This design was run with modified .lib files in place of the original ASAP7 PDK's. Gate delays, capacitances and power were changed (see the excerpt below), so these are not the results of the original ASAP7. The PDK's .lef, .gds and wire RC files are unchanged.

--- config.mk ---
export PLATFORM = asap7
export DESIGN_NAME = hazard_controller_flat
export DESIGN_NICKNAME = d
export VERILOG_FILES = /design/src/rtl/hazard_controller_if.sv /design/src/rtl/hazard_controller.sv /design/src/flat_wrapper.sv
export SDC_FILE = /design/constraint.sdc
export NUM_CORES = 1
export LEC_CHECK = 0
export BUFFER_PORTS_ARGS = -buffer_cell BUFx2_ASAP7_75t_R
export CORE_ASPECT_RATIO = 1.5
export CORE_MARGIN = 1
export CORE_UTILIZATION = 47
export CORNER = WC
export DETAILED_ROUTE_END_ITERATION = 7
export GPL_TIMING_DRIVEN = 0
export PLACE_DENSITY_LB_ADDON = 0.25
export SYNTH_ARGS = -nofsm -noshare
export SYNTH_HDL_FRONTEND = slang
export SYNTH_SLANG_ARGS = --single-unit
export WC_NLDM_LIB_FILES = /design/modified/asap7sc7p5t_AO_RVT_SS_nldm_211120.lib /design/modified/asap7sc7p5t_INVBUF_RVT_SS_nldm_220122.lib /design/modified/asap7sc7p5t_OA_RVT_SS_nldm_211120.lib /design/modified/asap7sc7p5t_SIMPLE_RVT_SS_nldm_211120.lib /design/modified/asap7sc7p5t_SEQ_RVT_SS_nldm_220123.lib
--- constraint.sdc ---
# times in ps, capacitances in fF
create_clock -name clk -period 750 [get_ports clk]
set_input_delay 37.5 -clock clk [delete_from_list [all_inputs] [get_ports clk]]
set_output_delay 37.5 -clock clk [all_outputs]
set_load 10 [all_outputs]
--- src/rtl/hazard_controller_if.sv ---
// ============================================================================
// hazard_controller_if : pipeline hazard sequencing bundle (ID/EX status in,
// PC / pipeline-register controls out).  Rev 1.0
// ============================================================================
`default_nettype none

interface hazard_controller_if;
  logic        id_valid;
  logic [4:0]  id_rs;
  logic [4:0]  id_rt;
  logic        id_uses_rs;
  logic        id_uses_rt;
  logic        id_is_mul;
  logic [4:0]  ex_rd;
  logic        ex_mem_read;
  logic        branch_taken;
  logic        pc_write;
  logic        if_id_write;
  logic        if_id_flush;
  logic        id_ex_bubble;
  logic        ex_hold;
  logic        ex_mem_bubble;
  logic        mul_busy;
  logic [15:0] stall_cycles;

  // The controller is the master: it drives the pipeline control signals.
  modport master (
    input  id_valid, id_rs, id_rt, id_uses_rs, id_uses_rt, id_is_mul,
           ex_rd, ex_mem_read, branch_taken,
    output pc_write, if_id_write, if_id_flush, id_ex_bubble, ex_hold,
           ex_mem_bubble, mul_busy, stall_cycles
  );

  modport slave (
    output id_valid, id_rs, id_rt, id_uses_rs, id_uses_rt, id_is_mul,
           ex_rd, ex_mem_read, branch_taken,
    input  pc_write, if_id_write, if_id_flush, id_ex_bubble, ex_hold,
           ex_mem_bubble, mul_busy, stall_cycles
  );
endinterface

`default_nettype wire

--- src/rtl/hazard_controller.sv ---
// ============================================================================
// hazard_controller : load-use / branch-flush / multi-cycle multiply sequencer
// with saturating stall-cycle counter.  Rev 1.0
// ============================================================================
`default_nettype none

module hazard_controller #(
  parameter int unsigned MUL_LATENCY = 4
) (
  input  wire logic           clk,
  input  wire logic           reset,
  hazard_controller_if.master hz
);

  typedef enum logic [0:0] {
    ST_RUN = 1'b0,
    ST_MUL = 1'b1
  } state_t;

  localparam logic [3:0] MUL_CNT_INIT = 4'(MUL_LATENCY - 1);
  localparam bit         MUL_MULTI    = (MUL_LATENCY > 1);

  state_t      state_q, state_d;
  logic [3:0]  cnt_q, cnt_d;
  logic [15:0] stall_q;
  logic        load_use;

  assign load_use = hz.ex_mem_read && (hz.ex_rd != 5'd0) && hz.id_valid &&
                    ((hz.id_uses_rs && (hz.id_rs == hz.ex_rd)) ||
                     (hz.id_uses_rt && (hz.id_rt == hz.ex_rd)));

  always_comb begin
    hz.pc_write      = 1'b1;
    hz.if_id_write   = 1'b1;
    hz.if_id_flush   = 1'b0;
    hz.id_ex_bubble  = 1'b0;
    hz.ex_hold       = 1'b0;
    hz.ex_mem_bubble = 1'b0;
    hz.mul_busy      = 1'b0;
    state_d          = state_q;
    cnt_d            = cnt_q;

    if (reset) begin
      hz.pc_write      = 1'b0;
      hz.if_id_write   = 1'b0;
      hz.if_id_flush   = 1'b1;
      hz.id_ex_bubble  = 1'b1;
      hz.ex_mem_bubble = 1'b1;
      state_d          = ST_RUN;
      cnt_d            = 4'd0;
    end else begin
      case (state_q)
        ST_RUN: begin
          if (hz.branch_taken) begin
            // A multiply sitting in ID is squashed along with the rest of ID.
            hz.if_id_flush  = 1'b1;
            hz.id_ex_bubble = 1'b1;
          end else if (load_use) begin
            hz.pc_write     = 1'b0;
            hz.if_id_write  = 1'b0;
            hz.id_ex_bubble = 1'b1;
          end else if (hz.id_valid && hz.id_is_mul && MUL_MULTI) begin
            state_d = ST_MUL;
            cnt_d   = MUL_CNT_INIT;
          end
        end
        ST_MUL: begin
          hz.pc_write      = 1'b0;
          hz.if_id_write   = 1'b0;
          hz.ex_hold       = 1'b1;
          hz.ex_mem_bubble = 1'b1;
          hz.mul_busy      = 1'b1;
          cnt_d            = cnt_q - 4'd1;
          if (cnt_q == 4'd1) begin
            state_d = ST_RUN;
          end
        end
        default: begin
          state_d = ST_RUN;
          cnt_d   = 4'd0;
        end
      endcase
    end
  end

  always_ff @(posedge clk) begin
    if (reset) begin
      state_q <= ST_RUN;
      cnt_q   <= 4'd0;
      stall_q <= 16'd0;
    end else begin
      state_q <= state_d;
      cnt_q   <= cnt_d;
      if (!hz.pc_write && (stall_q != 16'hFFFF)) begin
        stall_q <= stall_q + 16'd1;
      end
    end
  end

  assign hz.stall_cycles = stall_q;

endmodule

`default_nettype wire

--- src/flat_wrapper.sv ---
// flat-port wrapper written by rule: the top's interface ports become plain ports
module hazard_controller_flat 
#(
  parameter int unsigned MUL_LATENCY = 4
)
  (clk, reset, hz_id_valid, hz_id_rs, hz_id_rt, hz_id_uses_rs, hz_id_uses_rt, hz_id_is_mul, hz_ex_rd, hz_ex_mem_read, hz_branch_taken, hz_pc_write, hz_if_id_write, hz_if_id_flush, hz_id_ex_bubble, hz_ex_hold, hz_ex_mem_bubble, hz_mul_busy, hz_stall_cycles);
  hazard_controller_if hz_i ();
  input  wire logic clk;
  input  wire logic reset;
  input wire logic [$bits(hz_i.id_valid)-1:0] hz_id_valid;
  input wire logic [$bits(hz_i.id_rs)-1:0] hz_id_rs;
  input wire logic [$bits(hz_i.id_rt)-1:0] hz_id_rt;
  input wire logic [$bits(hz_i.id_uses_rs)-1:0] hz_id_uses_rs;
  input wire logic [$bits(hz_i.id_uses_rt)-1:0] hz_id_uses_rt;
  input wire logic [$bits(hz_i.id_is_mul)-1:0] hz_id_is_mul;
  input wire logic [$bits(hz_i.ex_rd)-1:0] hz_ex_rd;
  input wire logic [$bits(hz_i.ex_mem_read)-1:0] hz_ex_mem_read;
  input wire logic [$bits(hz_i.branch_taken)-1:0] hz_branch_taken;
  output wire logic [$bits(hz_i.pc_write)-1:0] hz_pc_write;
  output wire logic [$bits(hz_i.if_id_write)-1:0] hz_if_id_write;
  output wire logic [$bits(hz_i.if_id_flush)-1:0] hz_if_id_flush;
  output wire logic [$bits(hz_i.id_ex_bubble)-1:0] hz_id_ex_bubble;
  output wire logic [$bits(hz_i.ex_hold)-1:0] hz_ex_hold;
  output wire logic [$bits(hz_i.ex_mem_bubble)-1:0] hz_ex_mem_bubble;
  output wire logic [$bits(hz_i.mul_busy)-1:0] hz_mul_busy;
  output wire logic [$bits(hz_i.stall_cycles)-1:0] hz_stall_cycles;
  assign hz_i.id_valid = hz_id_valid;
  assign hz_i.id_rs = hz_id_rs;
  assign hz_i.id_rt = hz_id_rt;
  assign hz_i.id_uses_rs = hz_id_uses_rs;
  assign hz_i.id_uses_rt = hz_id_uses_rt;
  assign hz_i.id_is_mul = hz_id_is_mul;
  assign hz_i.ex_rd = hz_ex_rd;
  assign hz_i.ex_mem_read = hz_ex_mem_read;
  assign hz_i.branch_taken = hz_branch_taken;
  assign hz_pc_write = hz_i.pc_write;
  assign hz_if_id_write = hz_i.if_id_write;
  assign hz_if_id_flush = hz_i.if_id_flush;
  assign hz_id_ex_bubble = hz_i.id_ex_bubble;
  assign hz_ex_hold = hz_i.ex_hold;
  assign hz_ex_mem_bubble = hz_i.ex_mem_bubble;
  assign hz_mul_busy = hz_i.mul_busy;
  assign hz_stall_cycles = hz_i.stall_cycles;
  hazard_controller #(.MUL_LATENCY(MUL_LATENCY)) u_core (.clk(clk), .reset(reset), .hz(hz_i));
endmodule
--- asap7_excerpts/config.mk ---
# From asap7/config.mk (excerpt)
# A value set with ?= is a default, which the design's own settings replace.
export DONT_USE_CELLS          = *x1p*_ASAP7* *xp*_ASAP7*
export DONT_USE_CELLS          += SDF* ICG*
export PLACE_DENSITY ?= 0.60
export MIN_ROUTING_LAYER       ?= M2
export MIN_CLK_ROUTING_LAYER   ?= M4
export MAX_ROUTING_LAYER       ?= M7
--- asap7_excerpts/tech.lef ---
# From asap7/lef/asap7_tech_1x_201209.lef (excerpt)
LAYER M2
  TYPE ROUTING ;
  DIRECTION HORIZONTAL ;
  WIDTH 0.018 ;
  PITCH 0.045 0.036 ;
END M2
LAYER M3
  TYPE ROUTING ;
  DIRECTION VERTICAL ;
  PITCH 0.036 ;
  WIDTH 0.018 ;
END M3
LAYER M4
  TYPE ROUTING ;
  DIRECTION HORIZONTAL ;
  PITCH 0.048 ;
  WIDTH 0.024 ;
END M4
LAYER M5
  TYPE ROUTING ;
  DIRECTION VERTICAL ;
  PITCH 0.048 ;
  WIDTH 0.024 ;
END M5
LAYER M6
  TYPE ROUTING ;
  DIRECTION HORIZONTAL ;
  PITCH 0.064 ;
  WIDTH 0.032 ;
END M6
LAYER M7
  TYPE ROUTING ;
  DIRECTION VERTICAL ;
  PITCH 0.064 ;
  WIDTH 0.032 ;
  TYPE ROUTING ;
  DIRECTION VERTICAL ;
END M7
# From asap7/lef/asap7sc7p5t_28_R_1x_220121a.lef (excerpt)
SITE asap7sc7p5t
  CLASS CORE ;
  SIZE 0.054 BY 0.270 ;
END asap7sc7p5t
--- asap7_excerpts/setRC.tcl ---
# From asap7/setRC.tcl (excerpt)
# kohm/um and fF/um, for estimates until the routed wires are extracted.
set_layer_rc -layer M2 -resistance 4.62311E-02 -capacitance 1.84542E-01
set_layer_rc -layer M3 -resistance 3.63251E-02 -capacitance 1.53955E-01
set_layer_rc -layer M4 -resistance 2.03083E-02 -capacitance 1.89434E-01
set_layer_rc -layer M5 -resistance 1.93005E-02 -capacitance 1.71593E-01
set_layer_rc -layer M6 -resistance 1.18619E-02 -capacitance 1.76146E-01
set_layer_rc -layer M7 -resistance 1.25311E-02 -capacitance 1.47030E-01
set_wire_rc -signal -resistance 3.23151E-02 -capacitance 1.73323E-01
set_wire_rc -clock -resistance 5.13971E-02 -capacitance 1.44549E-01
--- asap7_excerpts/modified/cells.lib ---
/* modified .lib (not the original values) */
/* An excerpt, not the whole library; the values are the modified ones that the flow read. It holds,
   for a selection of cell families, the type with the most total area after synthesis of the first
   run. It also covers part of the worst setup path after synthesis of the first run. Delay tables
   are given for some arcs of that path, cut to the rows and columns near its slews and loads. The
   other tables are samples, cut to their first index points. All files have the units and
   conditions of the first. Everything else is left out. */
/* /design/modified/asap7sc7p5t_AO_RVT_SS_nldm_211120.lib (modified) */
library (asap7sc7p5t_AO_RVT_SS_nldm_211120) {
  delay_model : table_lookup;
  capacitive_load_unit (1,ff);
  leakage_power_unit : "1pW";
  time_unit : "1ps";
  voltage_unit : "1V";
  nom_voltage : 0.63;
  lu_table_template (delay_template_7x7_x1) {
    variable_1 : input_net_transition;
    variable_2 : total_output_net_capacitance;
  }
  cell (AO21x1_ASAP7_75t_R) {
    area : 0.08748;
    leakage_power () {
      value : 1914.68;
    }
    pin (Y) {
      direction : output;
      function : "(A1 * A2) + (B)";
      timing () {
        related_pin : "A1";
        timing_sense : positive_unate;
        timing_type : combinational;
        cell_rise (delay_template_7x7_x1) {
          index_1 ("5, 10");
          index_2 ("0.72, 1.44, 2.88");
          values ( \
            "31.8895, 38.6754, 51.1776", \
            "33.5214, 40.3113, 52.8117" \
          );
        }
      }
    }
    pin (A1) {
      direction : input;
      capacitance : 0.658568;
      rise_capacitance : 0.658568;
      fall_capacitance : 0.649037;
    }
    pin (A2) {
      direction : input;
      capacitance : 0.676163;
      rise_capacitance : 0.675858;
      fall_capacitance : 0.676163;
    }
    pin (B) {
      direction : input;
      capacitance : 0.6773;
      rise_capacitance : 0.672436;
      fall_capacitance : 0.6773;
    }
  }
}
/* /design/modified/asap7sc7p5t_INVBUF_RVT_SS_nldm_220122.lib (modified) */
library (asap7sc7p5t_INVBUF_RVT_SS_nldm_211120) {
  lu_table_template (delay_template_7x7_x1) {
    variable_1 : input_net_transition;
    variable_2 : total_output_net_capacitance;
  }
  power_lut_template (power_template_7x7_x1) {
    variable_1 : input_transition_time;
    variable_2 : total_output_net_capacitance;
  }
  cell (BUFx2_ASAP7_75t_R) {
    area : 0.0729;
    leakage_power () {
      value : 2640.26;
    }
    pin (Y) {
      direction : output;
      function : "A";
      timing () {
        related_pin : "A";
        timing_sense : positive_unate;
        timing_type : combinational;
        cell_fall (delay_template_7x7_x1) {
          index_1 ("20, 40, 80, 160, 320");
          index_2 ("5.76, 11.52");
          values ( \
            "83.7332, 110.417", \
            "96.6263, 123.033", \
            "118.17, 144.998", \
            "146.633, 174.153", \
            "183.585, 212.054" \
          );
        }
      }
    }
    pin (A) {
      direction : input;
      capacitance : 0.62806;
      rise_capacitance : 0.62806;
      fall_capacitance : 0.627905;
    }
  }
  cell (INVx1_ASAP7_75t_R) {
    area : 0.04374;
    leakage_power () {
      value : 1513.32;
    }
    pin (Y) {
      direction : output;
      function : "!A";
      timing () {
        related_pin : "A";
        timing_sense : negative_unate;
        timing_type : combinational;
        cell_rise (delay_template_7x7_x1) {
          index_1 ("5, 10, 20");
          index_2 ("0.72, 1.44");
          values ( \
            "15.5996, 22.9586", \
            "18.3776, 25.7874", \
            "23.8797, 31.4452" \
          );
        }
      }
      internal_power () {
        related_pin : "A";
        rise_power (power_template_7x7_x1) {
          index_1 ("5, 10, 20");
          index_2 ("0.72, 1.44, 2.88");
          values ( \
            "0.121766, 0.123645, 0.124982", \
            "0.118285, 0.120964, 0.122539", \
            "0.114296, 0.116149, 0.118123" \
          );
        }
      }
    }
    pin (A) {
      direction : input;
      capacitance : 0.74082;
      rise_capacitance : 0.74082;
      fall_capacitance : 0.739983;
    }
  }
}
/* /design/modified/asap7sc7p5t_OA_RVT_SS_nldm_211120.lib (modified) */
library (asap7sc7p5t_OA_RVT_SS_nldm_211120) {
  lu_table_template (delay_template_7x7_x1) {
    variable_1 : input_net_transition;
    variable_2 : total_output_net_capacitance;
  }
  cell (OA211x2_ASAP7_75t_R) {
    area : 0.11664;
    leakage_power () {
      value : 5499.56;
    }
    pin (Y) {
      direction : output;
      function : "(A1 * B * C) + (A2 * B * C)";
      timing () {
        related_pin : "A1";
        timing_sense : positive_unate;
        timing_type : combinational;
        cell_rise (delay_template_7x7_x1) {
          index_1 ("5, 10");
          index_2 ("1.44, 2.88, 5.76");
          values ( \
            "50.6974, 59.4403, 74.0751", \
            "52.5567, 61.2781, 75.9306" \
          );
        }
      }
    }
    pin (A1) {
      direction : input;
      capacitance : 0.543022;
      rise_capacitance : 0.540065;
      fall_capacitance : 0.543022;
    }
    pin (A2) {
      direction : input;
      capacitance : 0.577684;
      rise_capacitance : 0.577684;
      fall_capacitance : 0.577144;
    }
    pin (B) {
      direction : input;
      capacitance : 0.43793;
      rise_capacitance : 0.43793;
      fall_capacitance : 0.431922;
    }
    pin (C) {
      direction : input;
      capacitance : 0.450187;
      rise_capacitance : 0.450187;
      fall_capacitance : 0.441923;
    }
  }
}
/* /design/modified/asap7sc7p5t_SIMPLE_RVT_SS_nldm_211120.lib (modified) */
library (asap7sc7p5t_SIMPLE_RVT_SS_nldm_211120) {
  lu_table_template (delay_template_7x7_x1) {
    variable_1 : input_net_transition;
    variable_2 : total_output_net_capacitance;
  }
  power_lut_template (power_template_7x7_x1) {
    variable_1 : input_transition_time;
    variable_2 : total_output_net_capacitance;
  }
  cell (AND3x1_ASAP7_75t_R) {
    area : 0.08748;
    leakage_power () {
      value : 2593.42;
    }
    pin (Y) {
      direction : output;
      function : "(A * B * C)";
      timing () {
        related_pin : "A";
        timing_sense : positive_unate;
        timing_type : combinational;
        cell_rise (delay_template_7x7_x1) {
          index_1 ("5, 10, 20");
          index_2 ("0.72, 1.44, 2.88");
          values ( \
            "39.4829, 46.6654, 59.126", \
            "40.9732, 48.1134, 60.6096", \
            "44.3895, 51.5506, 64.038" \
          );
        }
      }
    }
    pin (A) {
      direction : input;
      capacitance : 0.735215;
      rise_capacitance : 0.733042;
      fall_capacitance : 0.735215;
    }
    pin (B) {
      direction : input;
      capacitance : 0.684918;
      rise_capacitance : 0.684918;
      fall_capacitance : 0.672659;
    }
    pin (C) {
      direction : input;
      capacitance : 0.68386;
      rise_capacitance : 0.68386;
      fall_capacitance : 0.669231;
    }
  }
  cell (NAND2x1_ASAP7_75t_R) {
    area : 0.08748;
    leakage_power () {
      value : 2539.55;
    }
    pin (Y) {
      direction : output;
      function : "(!A) + (!B)";
    }
    pin (A) {
      direction : input;
      capacitance : 1.13763;
      rise_capacitance : 1.13763;
      fall_capacitance : 1.09768;
    }
    pin (B) {
      direction : input;
      capacitance : 1.13707;
      rise_capacitance : 1.13695;
      fall_capacitance : 1.13707;
    }
  }
  cell (NAND2x2_ASAP7_75t_R) {
    area : 0.1458;
    pin (Y) {
      direction : output;
      function : "(!A) + (!B)";
      timing () {
        related_pin : "A";
        timing_sense : negative_unate;
        timing_type : combinational;
        cell_rise (delay_template_7x7_x1) {
          index_1 ("40, 80, 160");
          index_2 ("11.52, 23.04");
          values ( \
            "102.497, 164.776", \
            "127.569, 190.456", \
            "173.669, 241.868" \
          );
        }
      }
    }
    pin (A) {
      direction : input;
      capacitance : 2.2032;
      rise_capacitance : 2.2032;
      fall_capacitance : 2.12831;
    }
    pin (B) {
      direction : input;
      capacitance : 2.35047;
      rise_capacitance : 2.35047;
      fall_capacitance : 2.34763;
    }
  }
  cell (NOR2x1_ASAP7_75t_R) {
    area : 0.08748;
    leakage_power () {
      value : 1650.09;
    }
    pin (Y) {
      direction : output;
      function : "(!A * !B)";
      timing () {
        related_pin : "A";
        timing_sense : negative_unate;
        timing_type : combinational;
        cell_fall (delay_template_7x7_x1) {
          index_1 ("160, 320");
          index_2 ("2.88, 5.76, 11.52, 23.04");
          values ( \
            "114.425, 151.423, 207.718, 301.677", \
            "159.385, 210.729, 288.953, 405.241" \
          );
        }
      }
    }
    pin (A) {
      direction : input;
      capacitance : 0.911999;
      rise_capacitance : 0.885699;
      fall_capacitance : 0.911999;
    }
    pin (B) {
      direction : input;
      capacitance : 0.926984;
      rise_capacitance : 0.926984;
      fall_capacitance : 0.925313;
    }
  }
  cell (OR4x1_ASAP7_75t_R) {
    area : 0.10206;
    leakage_power () {
      value : 1280.86;
    }
    pin (Y) {
      direction : output;
      function : "(A) + (B) + (C) + (D)";
      timing () {
        related_pin : "A";
        timing_sense : positive_unate;
        timing_type : combinational;
        cell_rise (delay_template_7x7_x1) {
          index_1 ("5, 10, 20");
          index_2 ("0.72, 1.44, 2.88");
          values ( \
            "21.0732, 26.4076, 36.6273", \
            "23.1217, 28.4572, 38.7325", \
            "26.9869, 32.3334, 42.4899" \
          );
        }
      }
    }
    pin (A) {
      direction : input;
      capacitance : 0.720184;
      rise_capacitance : 0.720184;
      fall_capacitance : 0.716521;
    }
    pin (B) {
      direction : input;
      capacitance : 0.662844;
      rise_capacitance : 0.654525;
      fall_capacitance : 0.662844;
    }
    pin (C) {
      direction : input;
      capacitance : 0.657609;
      rise_capacitance : 0.647331;
      fall_capacitance : 0.657609;
    }
    pin (D) {
      direction : input;
      capacitance : 0.68243;
      rise_capacitance : 0.669878;
      fall_capacitance : 0.68243;
    }
  }
  cell (XNOR2x2_ASAP7_75t_R) {
    area : 0.16038;
    leakage_power () {
      value : 4591.94;
    }
    pin (Y) {
      direction : output;
      function : "(A * B) + (!A * !B)";
      timing () {
        related_pin : "A";
        timing_sense : positive_unate;
        timing_type : combinational;
        when : "B";
        cell_rise (delay_template_7x7_x1) {
          index_1 ("5, 10, 20");
          index_2 ("1.44, 2.88");
          values ( \
            "31.2591, 37.028", \
            "32.5564, 38.3273", \
            "35.1132, 40.8736" \
          );
        }
      }
      internal_power () {
        related_pin : "B";
        when : "!A";
        rise_power (power_template_7x7_x1) {
          index_1 ("5, 10");
          index_2 ("1.44, 2.88");
          values ( \
            "0.470632, 0.477347", \
            "0.466326, 0.472899" \
          );
        }
      }
    }
    pin (A) {
      direction : input;
      capacitance : 0.947301;
      rise_capacitance : 0.946446;
      fall_capacitance : 0.947301;
    }
    pin (B) {
      direction : input;
      capacitance : 0.901731;
      rise_capacitance : 0.901731;
      fall_capacitance : 0.81233;
    }
  }
}
/* /design/modified/asap7sc7p5t_SEQ_RVT_SS_nldm_220123.lib (modified) */
library (asap7sc7p5t_SEQ_RVT_SS_nldm_220123) {
  lu_table_template (delay_template_7x7) {
    variable_1 : input_net_transition;
    variable_2 : total_output_net_capacitance;
  }
  power_lut_template (passive_power_template_7x1) {
    variable_1 : input_transition_time;
  }
  cell (DFFHQNx1_ASAP7_75t_R) {
    area : 0.2916;
    leakage_power () {
      value : 4722.36;
    }
    pin (QN) {
      direction : output;
      function : "IQN";
      timing () {
        related_pin : "CLK";
        timing_sense : non_unate;
        timing_type : rising_edge;
        cell_fall (delay_template_7x7) {
          index_1 ("5, 10");
          index_2 ("0.72, 1.44");
          values ( \
            "84.8003, 95.0193", \
            "87.0301, 97.2439" \
          );
        }
      }
    }
    pin (CLK) {
      direction : input;
      capacitance : 0.56723;
      rise_capacitance : 0.56714;
      fall_capacitance : 0.56723;
      internal_power () {
        when : "(!D * !QN)";
        fall_power (passive_power_template_7x1) {
          index_1 ("5, 10, 20");
          values ( \
            "0.555101, 0.552515, 0.547475" \
          );
        }
      }
    }
    pin (D) {
      direction : input;
      capacitance : 0.666402;
      rise_capacitance : 0.666402;
      fall_capacitance : 0.658694;
    }
    ff (IQN,IQNN) {
      clocked_on : "CLK";
      next_state : "!D";
    }
  }
}
# results with the modified .lib
Word level (Yosys, flattened, before mapping):

Index checks and enable logic that the tools add are counted.

* register bits: 21
* bits in latches: 0
* RAM bits: 0
* ROM bits: 0
* input port bits: 23
* output and inout bits: 23
* logic and storage cells: 47
* memories: 0

* add/subtract/negate cells: 2
* multipliers: 0
* div/mod/pow operators: 0
* magnitude comparators: 0
* equality and inequality tests: 7
* shift-type cells: 0
* muxes and demuxes: 23
* bitwise operators: 1
* reductions and logical operators: 11

Operators with widths (number)
* $mux W1: 17
* $add A16 B1 Y16 const B: 1
* $ne A16 B16 Y1 const B: 1
* $mux W4: 3
* $eq A5 B5 Y1: 2
* $pmux W4 S2: 1
* $logic_and A1 B1 Y1: 7
* $reduce_bool A5 Y1: 1
* $eq A4 B1 Y1 const B: 1
* $ne A2 B2 Y1 const B: 2
* $pmux W1 S2: 2
* $sub A4 B1 Y4 const B: 1
* $reduce_and A3 Y1: 1
* $ne A2 B1 Y1 const B: 1
* $logic_not A1 Y1: 1
* $logic_or A1 B1 Y1: 1
* $not A1 Y1: 1

Logic depth before layout (Yosys ltp):

Gate-level depths: netlist of the first run.

* depth in word-level cells: 10
* gate-level depth with buffers: 8
* mapped depth without buffers: 7

Worst setup path after synthesis of the first run:

No wires, ideal clock.

* kind: register to output
* from: reg u_core.state_q
* to: out hz_pc_write
* data arrival time: 752.0 ps
* data required time: 712.5 ps
* setup slack: -39.5 ps
* cell stages (with the launch flop): 5
* path buffers: 2
* cells stage by stage: DFFHQNx1 BUFx2 NAND2x2 NOR2x1 BUFx2

* cells in the longest elaborated chain, start to end: 3

RTL lines
* from (decl): RTL line hazard_controller.sv:23 `state_t state_q, state_d;`
* from (signal assigned): RTL line hazard_controller.sv:92 `state_q <= state_d;`
* $not A1 Y1
* $pmux W1 S2 (*)
* $mux W1 (*)
* to (decl): RTL line flat_wrapper.sv:19 `output wire logic [$bits(hz_i.pc_write)-1:0] hz_pc_write;`

Every way passes the cells marked *; elsewhere a longest branch is shown, timed or not.

Worst setup path in the final report of the first run:

* from: reg u_core.stall_q[1], in the netlist u_core.hz.stall_cycles[1]
* to: reg u_core.stall_q[2], in the netlist u_core.hz.stall_cycles[2]

* cells in the longest elaborated chain, start to end: 2
* elaborated cells on any way between the ends: 3

RTL lines
* from (decl): RTL line hazard_controller.sv:25 `logic [15:0] stall_q;`
* from (signal assigned): RTL line hazard_controller.sv:95 `stall_q <= stall_q + 16'd1;`
* parallel branches: the longest is 2 deep, another holds $add A16 B1 Y16

Several ways; the timed one is not identified.
A chain may end at the register's enable or synchronous reset.

The excerpt's cells in the synthesized netlist of the first run:

Instances and area
* DFFHQNx1: number 21, area 6.124 um2
* XNOR2x2: number 10, area 1.604 um2
* INVx1: number 27, area 1.181 um2
* OA211x2: number 9, area 1.050 um2
* OR4x1: number 7, area 0.714 um2
* NOR2x1: number 8, area 0.700 um2
* AO21x1: number 7, area 0.612 um2
* AND3x1: number 6, area 0.525 um2
* BUFx2: number 5, area 0.364 um2
* NAND2x1: number 3, area 0.262 um2
* NAND2x2: number 1, area 0.146 um2
* types not in the excerpt (17): number 46, area 5.307 um2
* total: number 150, area 18.590 um2

Worst setup path after synthesis of the first run, arc by arc:

No wires, ideal clock.

* kind: register to output
* clock arrival at the launching flip-flop: 0.0 ps

Arcs
* DFFHQNx1: pins CLK -> QN, edge in and out rise -> fall, slew at the input 0.0 ps, fanout 1, load 0.63 fF, cell delay 81.3 ps, output arrival 81.3 ps
* BUFx2: pins A -> Y, edge in and out fall -> fall, slew at the input 36.1 ps, fanout 9, load 8.66 fF, cell delay 107.5 ps, output arrival 188.7 ps
* NAND2x2: pins A -> Y, edge in and out fall -> rise, slew at the input 91.3 ps, fanout 6, load 13.81 fF, cell delay 146.7 ps, output arrival 335.4 ps
* NOR2x1: pins A -> Y, edge in and out rise -> fall, slew at the input 202.5 ps, fanout 3, load 11.29 fF, cell delay 226.8 ps, output arrival 562.2 ps
* BUFx2: pins A -> Y, edge in and out fall -> fall, slew at the input 257.6 ps, fanout 1, load 10.00 fF, cell delay 189.8 ps, output arrival 752.0 ps

* data arrival time: 752.0 ps
* data required time: 712.5 ps
* setup slack: -39.5 ps

# results with the modified .lib
==> metrics, run 1 <==
fill count 212; top achievable clock speed 1376 MHz; Die Y 9.701 um; Remaining Overflow, GRT 0; FP Rows 28; sequential element share of the synthesized area 32.94%; Int Power 0.04763 mW; number of global-route vias before repair 1600; H-tree levels 1; worst-skew pair later-pin latency 149 ps; number of vias per cell 5.683; Initial Util 48.44%; detailed placer's ending HPWL 310.4 um; cell area after synthesis 18.59 sq um; hold wc startpoint reset; #FFs+latches synth 21; PortBufs 45; initial detailed-routing violation count 22; Setup crit start kind register; Seq pwr share 51.0%; # clock sinks 21; Final Wtd Congestion 0.5371; status complete, no violations; pin count of the biggest net entering global routing 13; final hold violations 0; first-pass iteration count of the detailed router 2; crit path time final 726.5 ps; pwr dens 2738 mW/mm^2; CTS Buf Count 3; Max Root-Sink Buffers 2; Leakage 518.7 nW; ratio of cells with drive above 1 in the final layout 49.06%; die area 69.21 sq um; Post-Syn Area per Cell 0.1239 sq um; WP data arrival 892 ps; hold_ws 30.26 ps; Psw 0.01988 mW; syn_nets 173; drc violations 0; Layout area overhead 33.64%; Setup-failing EPs final 0; Crit-path slowest cell DFFHQNx1; fin. max-slew vios 0; Unique masters post-synth 28; antenna-violating nets left 0; R2R Path Start u_core.hz.stall_cycles[1]$_SDFFE_PP0P_; Critical Path Max Stage Delay 142 ps; FF/Latch Area 6.124 sq um; crit end category register; Core ar. 38.37 sq um; VDD IR max 1.705 mV; cells after synthesis 150; Worst Setup SP u_core.hz.stall_cycles[1]$_SDFFE_PP0P_; Placed Cells incl. Taps 251; Sw Share 29.22%; Die Wd 7.134 um; Multi-input gate area 10.83 sq um; yosys warns 1; RSZ-0062 raised after global routing false; IO Count 46; CTS tree built; Final #Nets 236; worst endpoint required time 915 ps; Clk pin slew, worst setup/hold paths 126 ps; ant diodes 0; worst hold path type in -> reg; WS Path Type reg -> reg; Slew HR 41.75%; share of total power in the clock network 20.4%; first-pass GRT wire length 654 um; total global-route track usage 7.149%; Worst-Margin Slew 186.4 ps; combinational share of power 28.6%; skew final 18.89 ps; max cap viols 0; wire length after detailed routing 381 um; non-filler cells, final 268; CP Cell Sequence OR5x1 -> OR4x1 -> OR4x1 -> OR3x2 -> OAI21x1 -> BUFx2 -> OAI21x1 -> OA211x2; vias 1523; DR WL/cell 1.422 um; Root Buffer BUFx2; power after layout 0.06803 mW; Crit Path Max Fanout 4; Period Utilization, post-route 96.87%
path summary, 6_finish.rpt:
kind | end | slack (ps) | depth (start not counted)
hold / removal | u_core.cnt_q[2]$_SDFFE_PP0P_ | 30 | 4
hold reg to reg | u_core.hz.stall_cycles[15]$_SDFFE_PP0P_ | 126 | 1
setup / recovery | u_core.hz.stall_cycles[2]$_SDFFE_PP0P_ | 23 | 8
setup reg to reg | u_core.hz.stall_cycles[2]$_SDFFE_PP0P_ | 23 | 8
flip-flops by register name (all words and copies together) (netlist names):
name,flops
u_core.hz.stall_cycles,16
u_core.state_q,1
u_core.cnt_q,4
worst max-delay path, delay by kind of cell (launching register included):
kind,cells,cell delay (ps)
buffers and inverters,1,107
and+or+nand+nor,4,350
AOI/OAI and AO/OA,3,147
DFF,1,142
cells by family (layout without fill, tap and decap cells):
family / count (synthesis) / after routing / share of synthesized area, %
and+or+nand+nor: 44 / 44 / 23.29
AOI/OAI and AO/OA: 42 / 42 / 26.04
buffers and inverters: 33 / 95 / 9.098
DFF: 21 / 21 / 32.94
xor gates and xnor gates: 10 / 10 / 8.627
Yosys cell counts:
library cell | n | area (sq um)
INVx1 | 27 | 1.181
DFFHQNx1 | 21 | 6.124
XNOR2x2 | 10 | 1.604
OA211x2 | 9 | 1.050
NOR2x1 | 8 | 0.6998
OA21x2 | 8 | 0.8165
OAI21x1 | 8 | 0.9331
AO21x1 | 7 | 0.6124
OR4x1 | 7 | 0.7144
AND3x1 | 6 | 0.5249
BUFx2 | 5 | 0.3645
AOI21x1 | 4 | 0.4666
OR3x1 | 4 | 0.3499
AND2x2 | 3 | 0.2624
AND4x1 | 3 | 0.3062
AOI211x1 | 3 | 0.5249
NAND2x1 | 3 | 0.2624
OR5x1 | 3 | 0.3499
OR2x2 | 2 | 0.1750
AND5x1 | 1 | 0.1166
AO32x1 | 1 | 0.1166
AOI22x1 | 1 | 0.1458
BUFx6f | 1 | 0.1458
NAND2x2 | 1 | 0.1458
NAND3x1 | 1 | 0.1604
NOR3x1 | 1 | 0.1604
OA222x2 | 1 | 0.1750
OR3x2 | 1 | 0.1021
area by class of cell:
| cell class | count | share of cell area (%) |
|---|---|---|
| inverter | 27 | 4.754 |
| tap | 56 | 6.573 |
| multi-input combinational | 96 | 43.60 |
| clock inverter | 1 | 0.2347 |
| clock buffer | 3 | 0.8803 |
| timing repair buffer | 58 | 17.19 |
| buffer | 6 | 2.113 |
| sequential | 21 | 24.65 |
power by group through the flow:
stage	clock [mW]	sequential, mW	combinational, mW
after global placement	0	0.0358	0.0177
after detailed placement	0	0.0358	0.0179
after floorplan	0	0.0357	0.0136
after CTS	0.0143	0.0349	0.0187
after global routing	0.0149	0.0349	0.0201
final	0.0139	0.0347	0.0194
routing by layer:
metal | global-route usage (%) | wire (um) | up-vias
M1 | - | - | 645
M2 | 12.89 | 127 | 787
M3 | 15.54 | 200 | 68
M4 | 2.676 | 30 | 23
M5 | 3.318 | 22 | 0
M6 | 0 | 0 | 0
M7 | 0 | 0 | -
stage by stage:
stage | util [%] | setup WS [ps] | area [sq um] | setup TNS [ps]
global placement | 61.40 | -30.31 | 23.56 | -207.6
finish | 64.74 | 23.47 | 24.84 | 0
CTS | 63.56 | 4.011 | 24.39 | 0
detailed placement | 61.40 | -33.06 | 23.56 | -235.0
global route | 64.74 | 2.339 | 24.84 | 0
floorplan | - | -1.633 | 18.65 | -1.633
layout by cell type, fill, tap and decap left out:
cell type / instances
OR2x2: 2
NAND3x1: 1
NAND2x2: 1
NAND2x1: 3
NOR3x1: 1
AO21x1: 7
BUFx6f: 1
AOI22x1: 1
DFFHQNx1: 21
OA211x2: 9
NOR2x1: 7
INVx1: 27
OR4x1: 7
OR3x1: 4
BUFx2: 62
OR3x2: 1
AOI211x1: 3
BUFx3: 4
XNOR2x2: 10
NOR2x2: 1
INVx2: 1
AOI21x1: 4
AND5x1: 1
OAI21x1: 8
AO32x1: 1
AND2x2: 3
OA21x2: 8
OR5x1: 3
OA222x2: 1
AND3x1: 6
AND4x1: 3
timing repair:
| item | in CTS | in global routing |
|---|---|---|
| pin swaps | 2 | 0 |
| setup buffers | 5 | 6 |
| endpoints found under the setup margin | 11 | 4 |
| endpoints found under the hold margin | 1 | 0 |
| hold buffers | 1 | 0 |
| cloned | 1 | 0 |
| resized for setup | 2 | 1 |
(Power assumes the default switching activity.)
==> run 2: changes to the inputs <==
--- a/config.mk
+++ b/config.mk
@@ -5,10 +5,11 @@
 export SDC_FILE = /design/constraint.sdc
 export NUM_CORES = 1
 export LEC_CHECK = 0
+export ABC_AREA = 1
 export BUFFER_PORTS_ARGS = -buffer_cell BUFx2_ASAP7_75t_R
 export CORE_ASPECT_RATIO = 1.5
 export CORE_MARGIN = 1
-export CORE_UTILIZATION = 47
+export CORE_UTILIZATION = 49
 export CORNER = WC
 export DETAILED_ROUTE_END_ITERATION = 7
 export GPL_TIMING_DRIVEN = 0
# results with the modified .lib
==> metrics, run 2 <==
status complete, no violations; fill count 290 (+37%); DR WL/cell 1.381 um (-2.9%); drc violations 0 (unchanged); Core ar. 47.01 sq um (+22%); pin count of the biggest net entering global routing 12 (-1); WP data arrival 834 ps (-58 ps); worst endpoint required time 864 ps (-51 ps); fin. max-slew vios 0 (unchanged); crit end category register; worst-skew pair later-pin latency 148 ps (-2 ps); M2 wire length 147 um (+16%); VDD IR max 1.484 mV (-13%); RSZ-0062 raised after global routing false; Remaining Overflow, GRT 0 (unchanged); Psw 0.02055 mW (+3.4%); power after layout 0.07021 mW (+3.2%); cell taking the most area after synthesis DFFHQNx1; Post-DP Area 28.61 sq um (+21%); ys flop type DFFHQNx1; PortBufs 44 (-2.2%); R2R Path Start u_core.hz.stall_cycles[5]$_SDFFE_PP0P_; Synth top cells by count OAI21x1, DFFHQNx1, INVx1; Critical Path Max Stage Delay 171 ps (+29 ps); Max Root-Sink Buffers 2 (unchanged); detailed placer's ending HPWL 341.2 um (+9.9%); yosys warns 1 (unchanged); CP Cell Sequence INVx8 -> NAND2x2 -> OR3x2 -> OR4x2 -> NOR2x2 -> BUFx6f -> OAI21x1 -> AOI21x1; CTS Buf Count 3 (unchanged); Initial Util 50.19% (+1.7 points); Worst-Margin Slew 230.3 ps (+43.95 ps); die area 80.47 sq um (+16%); IO Count 46 (unchanged); H-tree levels 1 (unchanged); worst hold path type in -> reg; share of the synthesized area in the top cell type 25.96% (-7.0 points); Die Y 10.50 um (+8.2%); final hold violations 0 (unchanged); Crit-path slowest cell DFFHQNx1; Setup-failing EPs final 0 (unchanged); ratio of cells with drive above 1 in the final layout 50.83% (+1.8 points); combinational share of power 29.7% (+1.1 points); DR top layer M5; Root Buffer BUFx2; design area 29.36 sq um (+18%); Sw Share 29.27% (+0.048 points); sequential element share of the synthesized area 25.96% (-7.0 points); FP Rows 31 (+11%); share of total power in the clock network 21.0% (+0.6 points); Setup crit start kind register; most common cell after layout, fill and taps aside BUFx2; # clock sinks 21 (unchanged); hold wc startpoint hz_id_is_mul; number of vias per cell 5.437 (-4.3%); skew final 14.77 ps (-4.119 ps); Crit Path Max Fanout 10 (+6); pwr dens 2391 mW/mm^2 (-13%); ranking of synthesized cells by area DFFHQNx1, OAI21x1, XOR2x2; initial detailed-routing violation count 9 (-59%); top-count cell post-synth OAI21x1; ys async rst share 0% (unchanged); M4 WL 31 um (+3.3%); CTS tree built; setup_tns 0 ps (unchanged); ant diodes 0 (unchanged); Placed Cells incl. Taps 293 (+17%); top achievable clock speed 1389 MHz (+0.90%); vias 1642 (+7.8%); Int Power 0.04904 mW (+3.0%); Seq pwr share 49.3% (-1.7 points); #FFs+latches synth 21 (unchanged); Period Utilization, post-route 96.01% (-0.86 points); Die Wd 7.665 um (+7.4%); Worst Setup SP u_core.hz.stall_cycles[5]$_SDFFE_PP0P_; non-filler cells, final 302 (+13%); Final Wtd Congestion 0.4958 (-7.7%); Largest register FFs 16 (unchanged); cell area after synthesis 23.59 sq um (+27%); antenna-violating nets left 0 (unchanged); Clk pin slew, worst setup/hold paths 123 ps (-4 ps); WL M3 224 um (+12%); crit path time final 720.1 ps (-6.446 ps); first-pass iteration count of the detailed router 2 (unchanged); syn_nets 210 (+21%); most frequent cells in the layout BUFx2, OAI21x1, INVx1, DFFHQNx1, AOI21x1; Post-Syn Area per Cell 0.1261 sq um (+1.8%); Layout area overhead 24.48%; WS Path Type reg -> reg; cells after synthesis 187 (+25%); first-pass GRT wire length 737 um (+13%); Final #Nets 264 (+12%); Slew HR 28.02% (-14 points); total global-route track usage 6.851% (-0.30 points); wire length after detailed routing 417 um (+9.4%); Unique masters post-synth 34 (+21%); number of global-route vias before repair 1747 (+9.2%); max cap viols 0 (unchanged); Leakage 619.4 nW (+19%)
==> run 2: changes by cell type after synthesis, moves of 6 or more <==
cell	before	now
AOI21x1	4	19
XOR2x2	0	15
OAI21x1	8	22
OA211x2	9	0
OR3x2	1	10
INVx1	27	21
OA21x2	8	2
==> run 2: power groups by stage <==
stage	Sequential, mW	Combinational [mW]	Clock [mW]
2_1_floorplan	0.0354	0.0162	0
3_3_place_gp	0.0355	0.0202	0
3_5_place_dp	0.0355	0.0203	0
4_1_cts	0.0346	0.0210	0.0150
5_1_grt	0.0348	0.0216	0.0158
6_report	0.0346	0.0209	0.0147
==> run 2: critical path, delay by kind of cell, from the launching register on <==
family | cells | cell delay, ps
buf+inv | 2 | 146
compound gates | 2 | 61
flops | 1 | 171
simple gates | 4 | 304
==> run 2: final cells by class <==
cell class	count	area [sq um]	area share, %
sequential	21	6.138	20.90
inverter	29	1.633	5.561
multi-input combinational	126	14.42	49.11
clock buffer	4	0.2916	0.9930
tap	62	1.808	6.157
timing repair buffer	50	3.674	12.51
buffer	10	1.400	4.767
==> run 2: cell families (layout without fill, tap and decap cells) <==
| family | after synthesis | count (layout) | synth area share [%] |
|---|---|---|---|
| flops | 21 | 21 | 25.96 |
| simple gates | 56 | 56 | 23.24 |
| xor+xnor | 21 | 21 | 14.28 |
| compound gates | 49 | 49 | 23.61 |
| buf+inv | 40 | 93 | 12.92 |
==> run 2: through the flow <==
| stage | hold WS [ps] | setup WS (ps) | utilization (%) |
|---|---|---|---|
| 3_5_place_dp | 108.0 | 25.65 | 60.86 |
| 3_3_place_gp | 107.6 | 29.71 | 60.86 |
| 4_1_cts | 41.84 | 24.07 | 62.47 |
| 6_report | 44.04 | 29.92 | 62.47 |
| 5_1_grt | 39.10 | 2.528 | 62.47 |
| 2_1_floorplan | 103.2 | 1.904 | - |
==> run 2: timing repair <==
| action | in CTS | in global routing |
|---|---|---|
| setup buffers | 3 | 0 |
| setup endpoints to repair | 2 | 2 |
| endpoints found under the hold margin | 9 | 0 |
| pin swaps | 0 | 1 |
| hold buffers | 3 | 0 |
| resized for setup | 4 | 0 |
==> run 2: final timing paths <==
kind	depth (start not counted)	slack [ps]	end
min	5	44	u_core.cnt_q[3]$_SDFFE_PP0P_
max reg2reg	8	30	u_core.hz.stall_cycles[12]$_SDFFE_PP0P_
min reg2reg	1	116	u_core.hz.stall_cycles[11]$_SDFFE_PP0P_
max	8	30	u_core.hz.stall_cycles[12]$_SDFFE_PP0P_
==> run 2: per-layer routing <==
layer | up-vias | track usage [%]
M3 | 50 | 14.70
M2 | 860 | 13.49
M5 | 0 | 2.245
M1 | 713 | -
M4 | 19 | 2.632
M7 | - | 0
M6 | 0 | 0
==> run 3: changes to the inputs <==
--- a/config.mk
+++ b/config.mk
@@ -13,7 +13,7 @@
 export CORNER = WC
 export DETAILED_ROUTE_END_ITERATION = 7
 export GPL_TIMING_DRIVEN = 0
-export PLACE_DENSITY_LB_ADDON = 0.25
+export PLACE_DENSITY = 0.78
 export SYNTH_ARGS = -nofsm -noshare
 export SYNTH_HDL_FRONTEND = slang
 export SYNTH_SLANG_ARGS = --single-unit
# results with the modified .lib
==> metrics, run 3 (same netlist as run 2, synthesis figures left out) <==
Clk pin slew, worst setup/hold paths 120 ps (-3 ps); r2r setup slk 26 ps (-4 ps); # clock sinks 21 (unchanged); top achievable clock speed 1380 MHz (-0.60%); most frequent cells in the layout BUFx2, OAI21x1, INVx1, DFFHQNx1, AOI21x1; Initial Util 50.19% (unchanged); depth of the worst hold-timing path 4 (-1); VDD IR max 1.497 mV (+0.88%); Worst-Margin Slew 228.1 ps (-2.202 ps); fin. max-slew vios 0 (unchanged); Setup-failing EPs final 0 (unchanged); crit end category register; CTS Buf Count 3 (unchanged); WP data arrival 838 ps (+4 ps); skew final 14.73 ps (-0.03920 ps); initial detailed-routing violation count 17 (+8); final hold violations 0 (unchanged); drc violations 0 (unchanged); Layout area overhead 24.17%; wire length after detailed routing 412 um (-1.2%); Remaining Overflow, GRT 0 (unchanged); most common cell after layout, fill and taps aside BUFx2; Die Y 10.50 um (unchanged); reg2reg path depth 8 (unchanged); die area 80.47 sq um (unchanged); number of vias per cell 5.528 (+1.7%); Period Utilization, post-route 96.59% (+0.58 points); CP Cell Sequence INVx8 -> NAND2x2 -> OR3x2 -> OR4x2 -> NOR2x2 -> BUFx6f -> OAI21x1 -> AOI21x1; ant diodes 0 (unchanged); setup_tns 0 ps (unchanged); CTS tree built; R2R Path Start u_core.hz.stall_cycles[5]$_SDFFE_PP0P_; worst-skew pair later-pin latency 147 ps (about the same); status complete, no violations; Critical Path Max Stage Delay 169 ps (about the same); detailed placer's ending HPWL 340.5 um (-0.21%); Root Buffer BUFx2; worst hold path type in -> reg; non-filler cells, final 301 (-0.33%); IO Count 46 (unchanged); first-pass iteration count of the detailed router 2 (unchanged); RSZ-0062 raised after global routing false; Leakage 618.1 nW (-0.21%); Die Wd 7.665 um (unchanged); Post-Route Utilization 62.31% (-0.16 points); design area 29.29 sq um (-0.25%); ratio of cells with drive above 1 in the final layout 50.63% (-0.21 points); hold wc startpoint reset; max cap viols 0 (unchanged); Post-DP Area 28.61 sq um (unchanged); Crit Path Max Fanout 10 (unchanged); r2r endpoint u_core.hz.stall_cycles[12]$_SDFFE_PP0P_; fill count 287 (-1.0%); H-tree levels 1 (unchanged); Slew HR 28.70% (+0.69 points); Final #Nets 263 (-0.38%); crit path time final 724.4 ps (+4.361 ps); WS Path Type reg -> reg; FP Rows 31 (unchanged); first-pass GRT wire length 701 um (-4.9%); number of global-route vias before repair 1709 (-2.2%); antenna-violating nets left 0 (unchanged); Max Root-Sink Buffers 2 (unchanged); Largest register FFs 16 (unchanged); total global-route track usage 6.584% (-0.27 points); worst endpoint required time 864 ps (about the same); DR WL/cell 1.369 um (-0.87%); Placed Cells incl. Taps 293 (unchanged); Crit-path slowest cell DFFHQNx1; Core ar. 47.01 sq um (unchanged); PortBufs 44 (unchanged); vias 1664 (+1.3%); pwr dens 2386 mW/mm^2 (-0.22%); Setup crit start kind register; Final Wtd Congestion 0.5103 (+2.9%); hold endpoint u_core.cnt_q[1]$_SDFFE_PP0P_; hold_ws 5.978 ps (-38.06 ps); pin count of the biggest net entering global routing 12 (unchanged)
## run 3: stage by stage
stage / setup slack, ps / total power [mW]
6_report: 25.56 / 0.06989
3_3_place_gp: 32.00 / 0.05563
2_1_floorplan: 1.904 / 0.05160
3_5_place_dp: 32.00 / 0.05570
5_1_grt: 4.556 / 0.07187
4_1_cts: 26.72 / 0.07033
## run 3: how the worst max path moves through the flow
| stage | from | to | slack, ps | cells past startpoint |
|---|---|---|---|---|
| finish | u_core.hz.stall_cycles[5]$_SDFFE_PP0P_ | u_core.hz.stall_cycles[12]$_SDFFE_PP0P_ | 26 | 8 |
| global route | u_core.hz.stall_cycles[5]$_SDFFE_PP0P_ | u_core.hz.stall_cycles[12]$_SDFFE_PP0P_ | 5 | 8 |
| CTS | u_core.hz.stall_cycles[5]$_SDFFE_PP0P_ | u_core.hz.stall_cycles[12]$_SDFFE_PP0P_ | 27 | 8 |
| detailed placement | hz_ex_rd[0] | hz_pc_write | 32 | 9 |
| global placement | hz_ex_rd[0] | hz_pc_write | 32 | 9 |
| floorplan | u_core.state_q$_SDFF_PP0_ | hz_pc_write | 2 | 6 |
## run 3: layer usage
layer	track usage, %	wire, um	up-vias	share of wire, %
M5	1.786	12	0	2.9
M7	0	0	-	0
M2	11.48	130	853	32
M4	3.457	47	18	11
M1	-	-	711	-
M6	0	0	0	0
M3	14.92	223	82	54
## run 3: final cells by class
class,instances,area (sq um),share of cell area [%]
Tap cell,62,1.808,6.172
Sequential cell,21,6.138,20.96
Clock buffer,4,0.2916,0.9955
Inverter,29,1.633,5.575
Timing Repair Buffer,49,3.601,12.29
Multi-Input combinational cell,126,14.42,49.23
Buffer,10,1.400,4.779
## run 3: timing repair
action,in CTS,in global routing
gates resized for setup,4,0
endpoints found under the setup margin,2,0
setup buffers,3,0
hold endpoints to repair,10,0
hold buffers,2,0
## run 3: worst max-delay path: cells and delay by family, from the launching register on
kind                   cells  cell delay [ps]
AND/OR/NAND/NOR            4              307
flip-flops                 1              169
buffers and inverters      2              147
AO/OA/AOI/OAI              2               62
## run 3: report_power, final
| group | switching [mW] | total (mW) | leakage (nW) | internal (mW) |
|---|---|---|---|---|
| sequential | 0.000968 | 0.0346 | 81.7 | 0.0335 |
| combinational | 0.0100 | 0.0208 | 531 | 0.0102 |
| clock | 0.00930 | 0.0146 | 5.28 | 0.00525 |
